==> config.mk <==
export PLATFORM = asap7
export DESIGN_NAME = obi_resp_chan
export DESIGN_NICKNAME = d
export VERILOG_FILES = /design/src/rtl/obi_model_pkg.sv /design/src/rtl/obi_resp_chan.sv
export SDC_FILE = /design/constraint.sdc
export NUM_CORES = 1
export LEC_CHECK = 0
export BUFFER_PORTS_ARGS = -buffer_cell BUFx2_ASAP7_75t_R
export CORE_ASPECT_RATIO = 1.5
export CORE_MARGIN = 2.5
export CORE_UTILIZATION = 40
export CORNER = TC
export CTS_CLUSTER_DIAMETER = 10
export DETAILED_ROUTE_END_ITERATION = 6
export RECOVER_POWER = 100
export SYNTH_ARGS = -nofsm -noshare
export SYNTH_HDL_FRONTEND = slang
export SYNTH_SLANG_ARGS = --single-unit
==> constraint.sdc <==
# times in ps, capacitances in fF
create_clock -name clock -period 660 [get_ports clock]
set_input_delay 33 -clock clock [delete_from_list [all_inputs] [get_ports clock]]
set_output_delay 33 -clock clock [all_outputs]
set_load 10 [all_outputs]
==> src/rtl/obi_model_pkg.sv <==
// Shared types and helpers for the OBI responder model.
package obi_model_pkg;

    localparam int CNT_W  = 4;
    localparam int PTR_W  = 3;
    localparam int ENT_AW = 32;
    localparam int ENT_DW = 32;

    typedef struct packed {
        logic [ENT_AW-1:0]   addr;
        logic                we;
        logic [ENT_DW/8-1:0] be;
    } obi_req_entry_t;

    // Advance a FIFO index, wrapping at an arbitrary (not necessarily 2^n) depth.
    function automatic logic [PTR_W-1:0] wrap_inc(input logic [PTR_W-1:0] idx, input int depth);
        if (int'(idx) >= depth - 1) return '0;
        return idx + 1'b1;
    endfunction

endpackage

==> src/rtl/obi_resp_chan.sv <==
// One OBI channel: in-order outstanding FIFO with per-entry latency aging,
// grant/response generation and a requester protocol checker.
module obi_resp_chan
    import obi_model_pkg::*;
#(
    parameter int AW      = 32,
    parameter int DW      = 32,
    parameter int MAX_PND = 2,
    parameter int MIN_LAT = 1,
    parameter int ERR_EN  = 0
) (
    input  logic             clock,
    input  logic             reset,
    input  logic             req,
    input  logic [AW-1:0]    addr,
    input  logic             we,
    input  logic [DW/8-1:0]  be,
    input  logic             gnt_en,
    input  logic             rsp_en,
    input  logic [DW-1:0]    rand_rdata,
    input  logic             rand_err,
    output logic             gnt,
    output logic             rvalid,
    output logic [DW-1:0]    rdata,
    output logic             err,
    output logic [CNT_W-1:0] pnd_cnt,
    output logic [AW-1:0]    rsp_addr,
    output logic             rsp_we,
    output logic             proto_err
);

    localparam int PW   = (MAX_PND > 1) ? $clog2(MAX_PND) : 1;
    localparam int SLOTS = 1 << PW;
    localparam logic [CNT_W-1:0] DEPTH = CNT_W'(MAX_PND);
    // Stored age counts cycles after the grant cycle, so MIN_LAT-1 means "old enough".
    localparam logic [2:0] LAT_M1 = 3'(MIN_LAT - 1);

    typedef struct packed {
        logic [AW-1:0]   addr;
        logic            we;
        logic [DW/8-1:0] be;
    } entry_t;

    entry_t           mem [SLOTS];
    logic [2:0]       age [SLOTS];
    logic [PW-1:0]    wr_ptr, rd_ptr;
    logic [CNT_W-1:0] cnt;
    entry_t           cur, prev, head;
    logic             pend, empty;

    assign cur   = {addr, we, be};
    assign head  = mem[rd_ptr];
    assign empty = (cnt == '0);

    assign gnt      = !reset && req && gnt_en && (cnt < DEPTH);
    assign rvalid   = !empty && rsp_en && (age[rd_ptr] == LAT_M1);
    assign rdata    = (rvalid && !head.we) ? rand_rdata : '0;
    assign err      = (ERR_EN != 0) && rvalid && rand_err;
    assign rsp_addr = empty ? '0 : head.addr;
    assign rsp_we   = !empty && head.we;
    assign pnd_cnt  = cnt;

    always_ff @(posedge clock or posedge reset) begin
        if (reset) begin
            wr_ptr    <= '0;
            rd_ptr    <= '0;
            cnt       <= '0;
            pend      <= 1'b0;
            prev      <= '0;
            proto_err <= 1'b0;
            for (int i = 0; i < SLOTS; i++) begin
                mem[i] <= '0;
                age[i] <= '0;
            end
        end else begin
            for (int i = 0; i < SLOTS; i++)
                if (age[i] != LAT_M1) age[i] <= age[i] + 3'd1;
            if (gnt) begin
                mem[wr_ptr] <= cur;
                age[wr_ptr] <= '0;
                wr_ptr      <= PW'(wrap_inc(PTR_W'(wr_ptr), MAX_PND));
            end
            if (rvalid)
                rd_ptr <= PW'(wrap_inc(PTR_W'(rd_ptr), MAX_PND));
            case ({gnt, rvalid})
                2'b10:   cnt <= cnt + 1'b1;
                2'b01:   cnt <= cnt - 1'b1;
                default: cnt <= cnt;
            endcase
            // An ungranted request must be held stable until it is granted.
            if (pend && (!req || cur != prev)) proto_err <= 1'b1;
            pend <= req && !gnt;
            prev <= cur;
        end
    end

endmodule

==> asap7_excerpts/config.mk <==
# Some lines of asap7/config.mk
# A value set with ?= is a default, which the design's own settings replace.
export DONT_USE_CELLS          = *x1p*_ASAP7* *xp*_ASAP7*
export DONT_USE_CELLS          += SDF* ICG*
export PLACE_DENSITY ?= 0.60
export MIN_ROUTING_LAYER       ?= M2
export MIN_CLK_ROUTING_LAYER   ?= M4
export MAX_ROUTING_LAYER       ?= M7
==> asap7_excerpts/tech.lef <==
# Some lines of asap7/lef/asap7_tech_1x_201209.lef
LAYER M2
  TYPE ROUTING ;
  DIRECTION HORIZONTAL ;
  WIDTH 0.018 ;
  PITCH 0.045 0.036 ;
END M2
LAYER M3
  TYPE ROUTING ;
  DIRECTION VERTICAL ;
  PITCH 0.036 ;
  WIDTH 0.018 ;
END M3
LAYER M4
  TYPE ROUTING ;
  DIRECTION HORIZONTAL ;
  PITCH 0.048 ;
  WIDTH 0.024 ;
END M4
LAYER M5
  TYPE ROUTING ;
  DIRECTION VERTICAL ;
  PITCH 0.048 ;
  WIDTH 0.024 ;
END M5
LAYER M6
  TYPE ROUTING ;
  DIRECTION HORIZONTAL ;
  PITCH 0.064 ;
  WIDTH 0.032 ;
END M6
LAYER M7
  TYPE ROUTING ;
  DIRECTION VERTICAL ;
  PITCH 0.064 ;
  WIDTH 0.032 ;
  TYPE ROUTING ;
  DIRECTION VERTICAL ;
END M7
# Some lines of asap7/lef/asap7sc7p5t_28_R_1x_220121a.lef
SITE asap7sc7p5t
  CLASS CORE ;
  SIZE 0.054 BY 0.270 ;
END asap7sc7p5t
==> asap7_excerpts/setRC.tcl <==
# Some lines of asap7/setRC.tcl
# kohm/um and fF/um, for estimates until the routed wires are extracted.
set_layer_rc -layer M2 -resistance 4.62311E-02 -capacitance 1.84542E-01
set_layer_rc -layer M3 -resistance 3.63251E-02 -capacitance 1.53955E-01
set_layer_rc -layer M4 -resistance 2.03083E-02 -capacitance 1.89434E-01
set_layer_rc -layer M5 -resistance 1.93005E-02 -capacitance 1.71593E-01
set_layer_rc -layer M6 -resistance 1.18619E-02 -capacitance 1.76146E-01
set_layer_rc -layer M7 -resistance 1.25311E-02 -capacitance 1.47030E-01
set_wire_rc -signal -resistance 3.23151E-02 -capacitance 1.73323E-01
set_wire_rc -clock -resistance 5.13971E-02 -capacitance 1.44549E-01
==> asap7_excerpts/cells.lib <==
/* Parts of the Liberty data used for synthesis and timing (excerpt, values as in the source). It
   holds, for a selection of cell families, the type with the most instances after synthesis (run
   1). Some cells of the worst setup path after synthesis (run 1) are included. Some of that path's
   arcs have their delay table, in full. The other tables are samples, cut to their first index
   points. Units and nominal conditions, the same in each file, are given once. Other cells,
   attributes and tables are omitted. */
/* asap7/lib/NLDM/asap7sc7p5t_AO_RVT_TT_nldm_211120.lib.gz */
library (asap7sc7p5t_AO_RVT_TT_nldm_211120) {
  delay_model : table_lookup;
  capacitive_load_unit (1,ff);
  leakage_power_unit : "1pW";
  time_unit : "1ps";
  voltage_unit : "1V";
  input_threshold_pct_fall : 50;
  input_threshold_pct_rise : 50;
  nom_temperature : 25;
  nom_voltage : 0.7;
  output_threshold_pct_fall : 50;
  output_threshold_pct_rise : 50;
  slew_lower_threshold_pct_fall : 10;
  slew_lower_threshold_pct_rise : 10;
  slew_upper_threshold_pct_fall : 90;
  slew_upper_threshold_pct_rise : 90;
  operating_conditions (PVT_0P7V_25C) {
    process : 1;
    temperature : 25;
    voltage : 0.7;
  }
  lu_table_template (delay_template_7x7_x1) {
    variable_1 : input_net_transition;
    variable_2 : total_output_net_capacitance;
  }
  cell (AO21x1_ASAP7_75t_R) {
    area : 0.08748;
    pin (Y) {
      direction : output;
      function : "(A1 * A2) + (B)";
      timing () {
        related_pin : "A2";
        timing_sense : positive_unate;
        timing_type : combinational;
        cell_rise (delay_template_7x7_x1) {
          index_1 ("5, 10, 20, 40, 80, 160, 320");
          index_2 ("0.72, 1.44, 2.88, 5.76, 11.52, 23.04, 46.08");
          values ( \
            "16.8038, 20.1051, 26.1078, 37.6107, 60.3662, 105.754, 196.461", \
            "18.3292, 21.6238, 27.6304, 39.1432, 61.905, 107.305, 198.041", \
            "21.2231, 24.5057, 30.5382, 42.0399, 64.8235, 110.225, 200.943", \
            "25.2341, 28.6033, 34.7902, 46.37, 69.168, 114.581, 205.303", \
            "30.7877, 34.2057, 40.339, 51.9906, 75.0325, 120.461, 211.18", \
            "38.0617, 41.5957, 47.7751, 59.34, 82.2048, 127.989, 218.891", \
            "47.2921, 51.3045, 57.6855, 69.2553, 92.0466, 137.555, 229.176" \
          );
        }
      }
    }
    pin (A1) {
      direction : input;
      capacitance : 0.556025;
    }
    pin (A2) {
      direction : input;
      capacitance : 0.57002;
    }
    pin (B) {
      direction : input;
      capacitance : 0.570737;
    }
  }
}
/* asap7/lib/NLDM/asap7sc7p5t_INVBUF_RVT_TT_nldm_220122.lib.gz */
library (asap7sc7p5t_INVBUF_RVT_TT_nldm_211120) {
  lu_table_template (delay_template_7x7_x1) {
    variable_1 : input_net_transition;
    variable_2 : total_output_net_capacitance;
  }
  cell (BUFx2_ASAP7_75t_R) {
    area : 0.0729;
    pin (Y) {
      direction : output;
      function : "A";
      timing () {
        related_pin : "A";
        timing_sense : positive_unate;
        timing_type : combinational;
        cell_rise (delay_template_7x7_x1) {
          index_1 ("5, 10, 20, 40, 80, 160, 320");
          index_2 ("1.44, 2.88, 5.76, 11.52, 23.04, 46.08, 92.16");
          values ( \
            "17.1391, 20.4947, 26.5415, 38.1179, 60.9729, 106.576, 197.685", \
            "18.9382, 22.2233, 28.3809, 39.8884, 62.7182, 108.327, 199.436", \
            "22.2077, 25.515, 31.5351, 43.0399, 65.9169, 111.526, 202.637", \
            "27.6291, 31.04, 37.1229, 48.6769, 71.4952, 117.088, 208.215", \
            "34.9755, 38.488, 44.615, 56.2311, 79.1033, 124.755, 215.846", \
            "44.65, 48.4698, 54.6971, 66.3408, 89.2373, 135.164, 226.117", \
            "56.8816, 61.3067, 67.9985, 79.7046, 102.412, 148.057, 239.265" \
          );
        }
      }
    }
    pin (A) {
      direction : input;
      capacitance : 0.534279;
    }
  }
}
/* asap7/lib/NLDM/asap7sc7p5t_OA_RVT_TT_nldm_211120.lib.gz */
library (asap7sc7p5t_OA_RVT_TT_nldm_211120) {
  power_lut_template (power_template_7x7_x1) {
    variable_1 : input_transition_time;
    variable_2 : total_output_net_capacitance;
  }
  cell (OA21x2_ASAP7_75t_R) {
    area : 0.10206;
    leakage_power () {
      value : 177.822;
    }
    pin (Y) {
      direction : output;
      function : "(A1 * B) + (A2 * B)";
      internal_power () {
        related_pin : "B";
        when : "(!A1 * A2)";
        rise_power (power_template_7x7_x1) {
          index_1 ("5, 10, 20");
          index_2 ("1.44, 2.88, 5.76");
          values ( \
            "0.171632, 0.179926, 0.188341", \
            "0.167973, 0.176017, 0.184647", \
            "0.163838, 0.167562, 0.176935" \
          );
        }
      }
    }
    pin (A1) {
      direction : input;
      capacitance : 0.554684;
    }
    pin (A2) {
      direction : input;
      capacitance : 0.584891;
    }
    pin (B) {
      direction : input;
      capacitance : 0.572654;
    }
  }
}
/* asap7/lib/NLDM/asap7sc7p5t_SEQ_RVT_TT_nldm_220123.lib */
library (asap7sc7p5t_SEQ_RVT_TT_nldm_220123) {
  power_lut_template (passive_power_template_7x1) {
    variable_1 : input_transition_time;
  }
  cell (DFFASRHQNx1_ASAP7_75t_R) {
    area : 0.37908;
    leakage_power () {
      value : 288.555;
    }
    pin (QN) {
      direction : output;
      function : "IQN";
    }
    pin (CLK) {
      direction : input;
      capacitance : 0.462899;
      internal_power () {
        when : "(!D * !RESETN * !SETN * !QN)";
        rise_power (passive_power_template_7x1) {
          index_1 ("5, 10, 20");
          values ( \
            "0.267014, 0.264108, 0.259228" \
          );
        }
      }
    }
    pin (D) {
      direction : input;
      capacitance : 0.561679;
    }
    pin (RESETN) {
      direction : input;
      capacitance : 0.73979;
    }
    pin (SETN) {
      direction : input;
      capacitance : 1.07945;
    }
    ff (IQN,IQNN) {
      clear : "!SETN";
      clocked_on : "CLK";
      next_state : "!D";
      preset : "!RESETN";
    }
  }
}
/* asap7/lib/NLDM/asap7sc7p5t_SIMPLE_RVT_TT_nldm_211120.lib.gz */
library (asap7sc7p5t_SIMPLE_RVT_TT_nldm_211120) {
  cell (NAND2x1_ASAP7_75t_R) {
    area : 0.08748;
    leakage_power () {
      value : 91.2355;
    }
    pin (Y) {
      direction : output;
      function : "(!A) + (!B)";
    }
    pin (A) {
      direction : input;
      capacitance : 0.990183;
    }
    pin (B) {
      direction : input;
      capacitance : 0.990331;
    }
  }
}
Cells and area after synthesis (run 1), for the excerpt's cell types
{"cell": "DFFASRHQNx1", "n": 117, "area_um2": 44.352}
{"cell": "NAND2x1", "n": 75, "area_um2": 6.561}
{"cell": "OA21x2", "n": 70, "area_um2": 7.144}
{"cell": "AO21x1", "n": 37, "area_um2": 3.237}
{"cell": "BUFx2", "n": 25, "area_um2": 1.822}
{"cell": "other types (24)", "n": 200, "area_um2": 20.237}
{"cell": "all cells", "n": 524, "area_um2": 83.354}

Cell delays on the worst setup path before layout (run 1)
No wires, ideal clock.
{"block": "synth_path_start", "kind": "reg2out", "launch_clk_at_ps": 0.0}
{"cell": "DFFASRHQNx1", "arc": "CLK to QN", "edge_in_out": "rise to rise", "input_slew_ps": 0.0, "load_cap_fF": 3.64, "cell_delay_ps": 67.0, "out_arrival_ps": 67.0}
{"cell": "AND3x1", "arc": "B to Y", "edge_in_out": "rise to rise", "input_slew_ps": 45.6, "load_cap_fF": 2.15, "cell_delay_ps": 38.2, "out_arrival_ps": 105.1}
{"cell": "AO21x1", "arc": "A2 to Y", "edge_in_out": "rise to rise", "input_slew_ps": 25.5, "load_cap_fF": 2.04, "cell_delay_ps": 28.1, "out_arrival_ps": 133.3}
{"cell": "AND2x2", "arc": "B to Y", "edge_in_out": "rise to rise", "input_slew_ps": 22.3, "load_cap_fF": 5.91, "cell_delay_ps": 34.9, "out_arrival_ps": 168.1}
{"cell": "BUFx2", "arc": "A to Y", "edge_in_out": "rise to rise", "input_slew_ps": 31.1, "load_cap_fF": 14.98, "cell_delay_ps": 53.0, "out_arrival_ps": 221.2}
{"cell": "AND3x1", "arc": "B to Y", "edge_in_out": "rise to rise", "input_slew_ps": 68.9, "load_cap_fF": 10.00, "cell_delay_ps": 74.0, "out_arrival_ps": 295.1}
{"block": "synth_path_end", "arrival_ps": 295.1, "t_required_ps": 627.0, "setup_slack_ps": 331.9}

==> summary.md, run 1 <==
| Metric | Value |
|---|---|
| WL/cell | `2.168 um` |
| Slew headroom | `-84.66%` |
| Synth cell types | `29` |
| Leakage | `77.96 nW` |
| TritonRoute pass-1 iters | `4` |
| Synth top area cells | `DFFASRHQNx1 (53%), OA21x2 (8.6%), NAND2x1 (7.9%)` |
| WL M4 | `232 um` |
| Hold Vio Cnt, Final | `0` |
| Compound-cell area share of the yosys netlist | `18.47%` |
| Layout filler cell count | `1,096` |
| Final HPWL DP | `1537 um` |
| Via count | `6,329` |
| Mean area per synthesized cell | `0.1591 sq um` |
| Total grt overflow | `0` |
| Mapped Area | `83.35 sq um` |
| Hold Startpoint | `rsp_en` |
| Worst Skew | `6.052 ps` |
| Clock sinks | `117` |
| Clk slew on worst S/H paths | `14 ps` |
| Net Sw Frac | `44.80%` |
| Final setup viols | `0` |
| Yosys reg bits | `117` |
| P per Cell Area | `11,330 nW/um^2` |
| Setup WS pre-CTS | `246.4 ps` |
| Clk Latency, worst-skew pair | `84 ps` |
| Global Route Usage Sum | `7.107%` |
| Worst hold-check path type | `primary input to flip-flop` |
| RSZ-0062 raised after global routing | `false` |
| # IOs | `148` |
| Final Max Tran Viols | `68` |
| Register share of total power | `26.5%` |
| Final wirelength | `2227 um` |
| Largest family of logic cells by synthesized area | `compound AO/OA/AOI/OAI gates` |
| Die area | `380.7 sq um` |
| Commonest non-fill, non-tap cell in the layout | `BUFx2` |
| Dominant cell type by area after synthesis | `DFFASRHQNx1` |
| Simple-gate share of the synthesized area | `15.20%` |
| Critical Path RT | `627 ps` |
| Fmax | `1.832 GHz` |
| Pin count of the biggest net entering global routing | `68` |
| Global-route wire length before repair | `3415 um` |
| Routed wl M3 | `1111 um` |
| Final net count | `961` |
| Initial core utilization | `41.17%` |
| Final ANT Viol Nets | `0` |
| Ratio of cells with drive above 1 in the final layout | `49.28%` |
| Max Root-Sink Buffers | `2` |
| Failing checks | `max-capacitance violations, max-slew violations` |
| Adder-cell share of the synthesized area | `0%` |
| Vias/cell | `6.163` |
| Die W | `16.79 um` |
| Final worst setup slack | `114.1 ps` |
| Core region area | `202.5 sq um` |
| Worst-margin pin slew | `590.9 ps` |
| Vias in the first global route | `6,148` |
| Synth warnings | `1` |
| Internal power | `0.7101 mW` |
| Post-Syn Instances | `524` |
| Final Cycle Share | `82.70%` |
| Area grow syn2layout | `36.19%` |
| First-iteration detailed-routing DRC count | `165` |
| Synth top area share | `53.21%` |
| TritonCTS Buffers | `17` |
| Num rows | `64` |
| Gate power share | `54.4%` |
| ANT cells | `0` |
| Max-Cap Viols | `1` |
| XOR/XNOR share of the synthesized area | `6.734%` |
| Critical path launch point | `rd_ptr$_DFFE_PP0P_` |
| Crit end category | `output pin` |
| Most frequent cells in the layout | `BUFx2 (262), DFFASRHQNx1 (117), TIEHIx1 (117)` |
| RePlAce Congestion | `0.5745` |
| Crit path DAT | `513 ps` |
| M2 wire length | `811 um` |
| CTS tree | `built` |
| Startpoint types | `flip-flop` |
| Status | `finished, violations left` |
| Seq/Total Area, Yosys | `53.21%` |
| WS Path Type | `flip-flop to output pin` |
| Tmin final | `545.9 ps` |
| Htree depth | `4` |
| DRC errors left | `0` |
| Clock share of power | `19.0%` |
| CTS Root Buffer Type | `BUFx4` |
| Die Span Y | `22.68 um` |
| IR Drop Worst-Case VDD | `2.490 mV` |
| Placed instance area | `99.87 sq um` |
| Critical path fanouts, max | `38` |
| PortBufs | `145` |
| Setup_tns | `0 ps` |
| Final Cell Area | `113.5 sq um` |
| Reg-to-Reg Start | `pnd_cnt[1]$_DFFE_PP0P_` |
| P_sw | `0.5764 mW` |
==> state kept, by name, indices dropped and copies added, names as in the netlist <==
signal and count:
wr_ptr 1, mem 66, proto_err 1, pnd_cnt 4, rd_ptr 1, prev 37
pend 1, age 6
==> worst max-delay path: stages (launching register included) <==
cell         delay, ps
DFFASRHQNx1         72
INVx1              112
BUFx2              109
NAND2x1             17
OA211x2             44
BUFx2               38
==> synth_stat cells, drive strengths merged <==
| cell type | instances |
|---|---|
| DFFASRHQN | 117 |
| NAND2 | 76 |
| OA21 | 70 |
| INV | 45 |
| AND3 | 38 |
| AO21 | 37 |
| BUF | 36 |
| OA211 | 35 |
| XOR2 | 31 |
| AND4 | 10 |
| AND2 | 5 |
| AND5 | 4 |
| XNOR2 | 4 |
| AOI21 | 2 |
| AOI22 | 2 |
| NOR2 | 2 |
| OAI21 | 2 |
| OR3 | 2 |
| NAND3 | 1 |
| OA222 | 1 |
| OR2 | 1 |
| OR4 | 1 |
| TIEHI | 1 |
| TIELO | 1 |
==> cell families after synthesis <==
kind of cell              Yosys count
AOI/OAI and AO/OA                 149
and+or+nand+nor                   140
DFF                               117
buffers and inverters              81
xor gates and xnor gates           35
other                               2
==> repair_timing <==
item                                   CTS  global route
endpoints found under the hold margin  119             0
hold buffers                           114             0
setup buffers                            0             0
resized for setup                        0             0
==> per-stage QoR <==
step | util [%] | hold slack [ps] | cells | power [mW]
3_3_place_gp | 49.32 | 41.10 | 881 | 1.031
5_1_grt | 56.06 | 2.140 | 1027 | 1.328
2_1_floorplan | - | 22.62 | 640 | 0.9300
4_1_cts | 56.12 | 2.734 | 1027 | 1.295
3_5_place_dp | 49.32 | 41.36 | 881 | 1.037
6_report | 56.06 | 4.044 | 1027 | 1.287
==> layout make-up <==
| type | instances | area (sq um) | area share (%) |
|---|---|---|---|
| clock buffer | 24 | 4.768 | 4.200 |
| tap | 128 | 3.732 | 3.288 |
| sequential | 117 | 44.35 | 39.07 |
| multi-input combinational | 324 | 33.67 | 29.66 |
| tie | 118 | 5.161 | 4.547 |
| clock inverter | 8 | 0.6853 | 0.6036 |
| inverter | 45 | 1.968 | 1.734 |
| timing repair buffer | 263 | 19.19 | 16.90 |
==> power by group through the flow <==
stage	clock network, mW	registers, mW	logic, mW
6_report	0.245	0.342	0.700
5_1_grt	0.255	0.346	0.727
4_1_cts	0.248	0.342	0.706
3_5_place_dp	0	0.345	0.692
3_3_place_gp	0	0.344	0.688
2_1_floorplan	0	0.339	0.591
==> worst paths after layout <==
| check | endpoint | slack, ps | depth (start not counted) |
|---|---|---|---|
| setup / recovery | rsp_addr[4] | 114 | 5 |
| hold / removal | rd_ptr$_DFFE_PP0P_ | 4 | 4 |
| setup reg to reg | age[3]$_DFF_PP0_ | 134 | 5 |
| hold reg to reg | proto_err$_DFFE_PP0P_ | 53 | 1 |
| max in group asynchronous | mem[10]$_DFFE_PP0P_ | 258 | 4 |
| min in group asynchronous | mem[69]$_DFFE_PP0P_ | 127 | 3 |
==> routing by layer <==
layer	up-vias	global-route usage (%)	share of wire [%]
M7	-	0	0
M6	0	0	0
M5	0	2.075	3.2
M4	56	3.198	10
M3	360	14.81	50
M2	3543	14.46	36
M1	2370	-	-
Note: power is estimated with default switching activity, not from simulation.
==> run 2: changes to the inputs <==
clock period = 509 ps   (was 660 ps; I/O delays follow)
==> run 2 against run 1 <==
Net effect:
- the flow still finishes with violations (max-capacitance violations, max-slew violations)
- sequential share of layout area shrank 0.67 points
- clock skew shrank 1.2 ps
- via count grew 3.2%
- sequential power grew 31%
- non-clock buffer count grew 30
- critical path type unchanged
- critical endpoint is now gnt
- largest cell class unchanged
- largest power group unchanged
- highest routed layer unchanged
==> summary.md, run 2 (synthesis results as in run 1) <==
| Metric | Value |
|---|---|
| Status | `finished, violations left` |
| Failing checks | `max-capacitance violations, max-slew violations` |
| Clock sinks | `117 (unchanged)` |
| Slew headroom | `-39.96% (+45 points)` |
| Worst hold-check path type | `primary input to flip-flop` |
| Hold Vio Cnt, Final | `0 (unchanged)` |
| Area grow syn2layout | `38.57%` |
| Critical Path RT | `484 ps (-143 ps)` |
| IR Drop Worst-Case VDD | `3.528 mV (+42%)` |
| Core region area | `202.5 sq um (unchanged)` |
| Final setup viols | `0 (unchanged)` |
| Most frequent cells in the layout | `BUFx2 (292), DFFASRHQNx1 (117), TIEHIx1 (117)` |
| Max FFs per register | `66 (unchanged)` |
| Worst Skew | `4.855 ps (-1.196 ps)` |
| Final wirelength | `2273 um (+2.1%)` |
| Die W | `16.79 um (unchanged)` |
| Final ANT Viol Nets | `0 (unchanged)` |
| Final Cell Area | `115.5 sq um (+1.7%)` |
| Startpoint types | `flip-flop` |
| P per Cell Area | `14,410 nW/um^2 (+27%)` |
| Hold path depth | `4 (unchanged)` |
| R2r setup slk | `70 ps (-65 ps)` |
| Die Span Y | `22.68 um (unchanged)` |
| CTS Root Buffer Type | `BUFx4` |
| Total setup buffers inserted after CTS | `0 (unchanged)` |
| M2 wire length | `809 um (-0.25%)` |
| Clk Latency, worst-skew pair | `83 ps (about the same)` |
| Tmin final | `449.1 ps` |
| Vias in the first global route | `6,173 (+0.41%)` |
| Worst-margin pin slew | `447.9 ps (-143.0 ps)` |
| Ratio of cells with drive above 1 in the final layout | `50.86% (+1.6 points)` |
| TritonCTS Buffers | `17 (unchanged)` |
| Total grt overflow | `0 (unchanged)` |
| Crit path DAT | `424 ps (-89 ps)` |
| Setup_tns | `0 ps (unchanged)` |
| Global Route Usage Sum | `7.275% (+0.17 points)` |
| Final Max Tran Viols | `53 (-22%)` |
| Num rows | `64 (unchanged)` |
| Vias/cell | `6.185 (+0.36%)` |
| Initial core utilization | `41.17% (unchanged)` |
| Placed cells | `884 (+0.34%)` |
| RSZ-0062 raised after global routing | `false` |
| Pin count of the biggest net entering global routing | `67 (-1.5%)` |
| DRC errors left | `0 (unchanged)` |
| Max-Cap Viols | `1 (unchanged)` |
| Final Cycle Share | `88.24%` |
| Critical path fanouts, max | `19 (-50%)` |
| CTS tree | `built` |
| Finished Layout Cells | `1,056 (+2.8%)` |
| Reg-to-Reg Start | `pnd_cnt[1]$_DFFE_PP0P_` |
| ANT cells | `0 (unchanged)` |
| Final HPWL DP | `1570 um (+2.2%)` |
| Reg with most FFs | `mem` |
| Crit end category | `output pin` |
| Die area | `380.7 sq um (unchanged)` |
| Max Root-Sink Buffers | `2 (unchanged)` |
| WL M4 | `249 um (+7.3%)` |
| Leakage | `79.83 nW (+2.4%)` |
| Hold Startpoint | `we` |
| Final net count | `991 (+3.1%)` |
| Htree depth | `4 (unchanged)` |
| Worst R2R Path Depth | `5 (unchanged)` |
| Worst-case hold path end point | `prev[4]$_DFF_PP0_` |
| WL/cell | `2.152 um (-0.74%)` |
| Top Registers | `mem: 66 flops, prev: 37 flops, age: 6 flops` |
| Layout filler cell count | `1,113 (+1.6%)` |
| RePlAce Congestion | `0.5816 (+1.2%)` |
| First-iteration detailed-routing DRC count | `176 (+6.7%)` |
| Fmax | `2.227 GHz` |
| FF-to-FF End | `mem[42]$_DFFE_PP0P_` |
| Clk slew on worst S/H paths | `14 ps (about the same)` |
| Total power | `1.664 mW (+29%)` |
| WS Path Type | `flip-flop to output pin` |
| Routed wl M3 | `1136 um (+2.3%)` |
| # IOs | `148 (unchanged)` |
| Commonest non-fill, non-tap cell in the layout | `BUFx2` |
| Global-route wire length before repair | `3491 um (+2.2%)` |
| Placed instance area | `100.3 sq um (+0.38%)` |
| Via count | `6,531 (+3.2%)` |
| TritonRoute pass-1 iters | `4 (unchanged)` |
| PortBufs | `145 (unchanged)` |
[run 2: power breakdown]
| group | internal [mW] | leakage (nW) | switching, mW | total (mW) |
|---|---|---|---|---|
| Sequential | 0.385 | 21.2 | 0.0642 | 0.449 |
| Combinational | 0.340 | 51.0 | 0.566 | 0.906 |
| Clock | 0.197 | 7.57 | 0.112 | 0.309 |
| Total | 0.921 | 79.8 | 0.743 | 1.66 |
[run 2: metrics by stage]
step | hold WS, ps | setup slack, ps | utilization (%)
finish | 4.668 | 59.88 | 57.04
global route | 0.05254 | 42.18 | 57.04
CTS | 0.2211 | 79.78 | 56.90
detailed placement | 33.83 | 148.6 | 49.51
global placement | 33.53 | 150.2 | 49.51
floorplan | 15.07 | 170.1 | -
[run 2: final cells by class]
class | count | area, sq um | area share (%)
Timing Repair Buffer | 293 | 21.40 | 18.53
Tap cell | 128 | 3.732 | 3.232
Clock buffer | 26 | 4.855 | 4.203
Multi-Input combinational cell | 324 | 33.61 | 29.10
Sequential cell | 117 | 44.35 | 38.40
Tie cell | 118 | 5.161 | 4.469
Inverter | 45 | 1.983 | 1.717
Clock inverter | 5 | 0.4082 | 0.3534
[run 2: worst max path at each step]
stage / slack [ps] / to / cells after the start / startpoint
after floorplan: 170 / age[0]$_DFF_PP0_ / 1 / reset
after CTS: 80 / rsp_addr[20] / 4 / pnd_cnt[1]$_DFFE_PP0P_
final: 60 / gnt / 5 / pnd_cnt[1]$_DFFE_PP0P_
after detailed placement: 149 / age[3]$_DFF_PP0_ / 5 / pnd_cnt[1]$_DFFE_PP0P_
after global routing: 42 / gnt / 5 / pnd_cnt[1]$_DFFE_PP0P_
after global placement: 150 / age[3]$_DFF_PP0_ / 5 / pnd_cnt[1]$_DFFE_PP0P_
[run 2: timing repair]
| action | in CTS | in global routing |
|---|---|---|
| endpoints found under the hold margin | 156 | 8 |
| hold buffers | 133 | 8 |
| gates resized for setup | 0 | 0 |
[run 2: critical path: stages (launching register included)]
cell	delay (ps)
DFFASRHQNx1	85
NAND2x1	15
OR4x1	60
INVx2	47
BUFx2	64
BUFx2	55
[run 2: layer usage]
layer,GRT usage (%),vias to the layer above,part of all wire [%]
M7,0,-,0
M6,0,0,0
M4,3.507,63,11
M5,2.085,0,3.4
M1,-,2429,-
M3,15.10,341,50
M2,14.69,3698,36
==> run 3: changes to the inputs <==
RECOVER_POWER = 50   (was 100)
==> run 3 against run 2 <==
Net effect:
- the run still ends with max-capacitance violations, max-slew violations unresolved
- flip-flop and latch count did not move
- total power barely moved
- global-route usage did not move
- combinational power barely moved
- count of clock-buffer cells in the layout did not move
- clock power barely moved
- via count barely moved
- cell count did not move
- critical endpoint is now rsp_addr[20]
- largest cell class unchanged
- largest power group unchanged
==> summary.md, run 3 (synthesis results as in run 1) <==
| Metric | Value |
|---|---|
| Reg with most FFs | `mem` |
| Crit path largest cell delay | `85 ps (about the same)` |
| RSZ-0062 raised after global routing | `false` |
| Crit end category | `output pin` |
| Total setup buffers inserted after CTS | `0 (unchanged)` |
| First-iteration detailed-routing DRC count | `182 (+3.4%)` |
| Critical-path top delay cell | `DFFASRHQNx1` |
| Setup_tns | `0 ps (unchanged)` |
| M4 usage | `3.507% (unchanged)` |
| Top Registers | `mem: 66 flops, prev: 37 flops, age: 6 flops` |
| Gate power share | `54.4% (about the same)` |
| Finished Layout Cells | `1,056 (unchanged)` |
| Internal power | `0.9219 mW (about the same)` |
| Net Sw Frac | `44.66% (about the same)` |
| Critical path fanouts, max | `32 (+13)` |
| Max-Cap Viols | `1 (unchanged)` |
| Hold Vio Cnt, Final | `0 (unchanged)` |
| Layout filler cell count | `1,110 (-0.27%)` |
| Clk Latency, worst-skew pair | `83 ps (about the same)` |
| RePlAce Congestion | `0.5816 (unchanged)` |
| Hold_buf cts | `133 (unchanged)` |
| Ratio of cells with drive above 1 in the final layout | `51.19% (+0.32 points)` |
| Startpoint types | `flip-flop` |
| Top Usage Layer GRT | `M3` |
| Worst R2R Path Depth | `5 (unchanged)` |
| Fmax | `2.336 GHz (+4.9%)` |
| Reg-to-Reg Start | `pnd_cnt[1]$_DFFE_PP0P_` |
| Total grt overflow | `0 (unchanged)` |
| Status | `finished, violations left` |
| FF-to-FF End | `age[3]$_DFF_PP0_` |
| Hold Startpoint | `we` |
| Vias in the first global route | `6,173 (unchanged)` |
| WL/cell | `2.151 um (about the same)` |
| CTS tree | `built` |
| ANT cells | `0 (unchanged)` |
| Global Route Usage Sum | `7.275% (unchanged)` |
| Vias/cell | `6.188 (about the same)` |
| Failing checks | `max-capacitance violations, max-slew violations` |
| IR Drop Worst-Case VDD | `3.526 mV (about the same)` |
| P_sw | `0.7439 mW (+0.11%)` |
| Die W | `16.79 um (unchanged)` |
| Core Util, Final | `57.14% (+0.094 points)` |
| Num rows | `64 (unchanged)` |
| Final wirelength | `2271 um (about the same)` |
| Max FFs per register | `66 (unchanged)` |
| Placed cells | `884 (unchanged)` |
| Final Max Tran Viols | `53 (unchanged)` |
| Hold slack | `4.785 ps (+0.1163 ps)` |
| Max Root-Sink Buffers | `2 (unchanged)` |
| Leakage | `80.37 nW (+0.68%)` |
| Initial core utilization | `41.17% (unchanged)` |
| Hold path depth | `4 (unchanged)` |
| Register share of total power | `27.0% (about the same)` |
| Slew headroom | `-40.19% (-0.24 points)` |
| Final setup viols | `0 (unchanged)` |
| Global-route wire length before repair | `3491 um (unchanged)` |
| Die Span Y | `22.68 um (unchanged)` |
| # resized after CTS | `0 (unchanged)` |
| Tmin final | `428.1 ps (-20.98 ps)` |
| Pin count of the biggest net entering global routing | `67 (unchanged)` |
| Final Cycle Share | `84.11% (-4.1 points)` |
| PortBufs | `145 (unchanged)` |
| Final ANT Viol Nets | `0 (unchanged)` |
| R2r setup slk | `138 ps (+69 ps)` |
| Worst Skew | `4.851 ps (-0.003710 ps)` |
| Final net count | `991 (unchanged)` |
| M3 usage | `15.10% (unchanged)` |
| Crit path cell chain | `AND3x1, NAND2x1, OA211x2, BUFx2` |
| TritonCTS Buffers | `17 (unchanged)` |
| CP delay by family, top | `simple AND/OR/NAND/NOR gates` |
| Final HPWL DP | `1570 um (unchanged)` |
| Buf/Inv on CP | `1 (-2)` |
| WS Path Type | `flip-flop to output pin` |
| Most frequent cells in the layout | `BUFx2 (289), DFFASRHQNx1 (117), TIEHIx1 (117)` |
| Worst-margin pin slew | `448.6 ps (+0.7575 ps)` |
| M2 Use GR | `14.69% (unchanged)` |
| Die area | `380.7 sq um (unchanged)` |
| Clock share of power | `18.6% (about the same)` |
| Htree depth | `4 (unchanged)` |
| Worst hold-check path type | `primary input to flip-flop` |
| Clk slew on worst S/H paths | `14 ps (about the same)` |
| Worst-case hold path end point | `prev[4]$_DFF_PP0_` |
| Core region area | `202.5 sq um (unchanged)` |
| Critical Path RT | `484 ps (about the same)` |
| Commonest non-fill, non-tap cell in the layout | `BUFx2` |
| P per Cell Area | `14,400 nW/um^2 (about the same)` |
| Crit path DAT | `403 ps (-21 ps)` |
| TritonRoute pass-1 iters | `4 (unchanged)` |
| DRC errors left | `0 (unchanged)` |
| # IOs | `148 (unchanged)` |
| CTS Root Buffer Type | `BUFx4` |
| Clock sinks | `117 (unchanged)` |
| Via count | `6,535 (+0.061%)` |
| Area grow syn2layout | `38.80%` |
## run 3: cell count changes in the layout (fill, tap and decap cells not counted)
cell     before  now
BUFx2       292  289
BUFx3         3    5
BUFx6f        0    1
INVx1        44   43
INVx2         1    2
NAND2x1      76   75
NAND2x2       0    1
OR4x1         1    0
OR4x2         0    1
## run 3: how the worst max path moves through the flow
stage / from / to / slack (ps) / cells after the start
2_1_floorplan: reset / age[0]$_DFF_PP0_ / 170 / 1
3_3_place_gp: pnd_cnt[1]$_DFFE_PP0P_ / age[3]$_DFF_PP0_ / 150 / 5
3_5_place_dp: pnd_cnt[1]$_DFFE_PP0P_ / age[3]$_DFF_PP0_ / 149 / 5
4_1_cts: pnd_cnt[1]$_DFFE_PP0P_ / rsp_addr[20] / 80 / 4
5_1_grt: pnd_cnt[1]$_DFFE_PP0P_ / rsp_addr[20] / 65 / 4
6_report: pnd_cnt[1]$_DFFE_PP0P_ / rsp_addr[20] / 81 / 4
## run 3: power by group through the flow
stage | Sequential (mW) | Clock (mW) | Combinational (mW)
global route | 0.455 | 0.322 | 0.944
CTS | 0.449 | 0.313 | 0.915
floorplan | 0.440 | 0 | 0.766
detailed placement | 0.455 | 0 | 0.894
global placement | 0.452 | 0 | 0.889
finish | 0.450 | 0.309 | 0.907
## run 3: per-stage QoR
stage / area, sq um / power (mW) / setup slack, ps
floorplan: 88.43 / 1.206 / 170.1
global placement: 100.3 / 1.340 / 150.2
detailed placement: 100.3 / 1.348 / 148.6
CTS: 115.2 / 1.677 / 79.78
global route: 115.7 / 1.721 / 64.52
finish: 115.7 / 1.666 / 80.86
## run 3: metal layers
metal	up-vias	share of wire (%)	wire [um]
M5	0	3.4	78
M7	-	0	0
M1	2429	-	-
M6	0	0	0
M2	3683	35	797
M4	67	11	261
M3	356	50	1134
## run 3: worst reg2reg max path, stage by stage, from the launching register on
cell and delay [ps]:
DFFASRHQNx1 85, NAND2x1 16, OR4x2 59, INVx2 43
NAND2x2 77, OA211x2 82
## run 3: final cells by class
cell class                      count  area (sq um)  area share (%)
Clock buffer                       26         4.855           4.197
Clock inverter                      5        0.4082          0.3529
Inverter                           45         1.997           1.727
Multi-Input combinational cell    324         33.68           29.11
Sequential cell                   117         44.35           38.34
Tap cell                          128         3.732           3.226
Tie cell                          118         5.161           4.461
Timing Repair Buffer              293         21.51           18.59
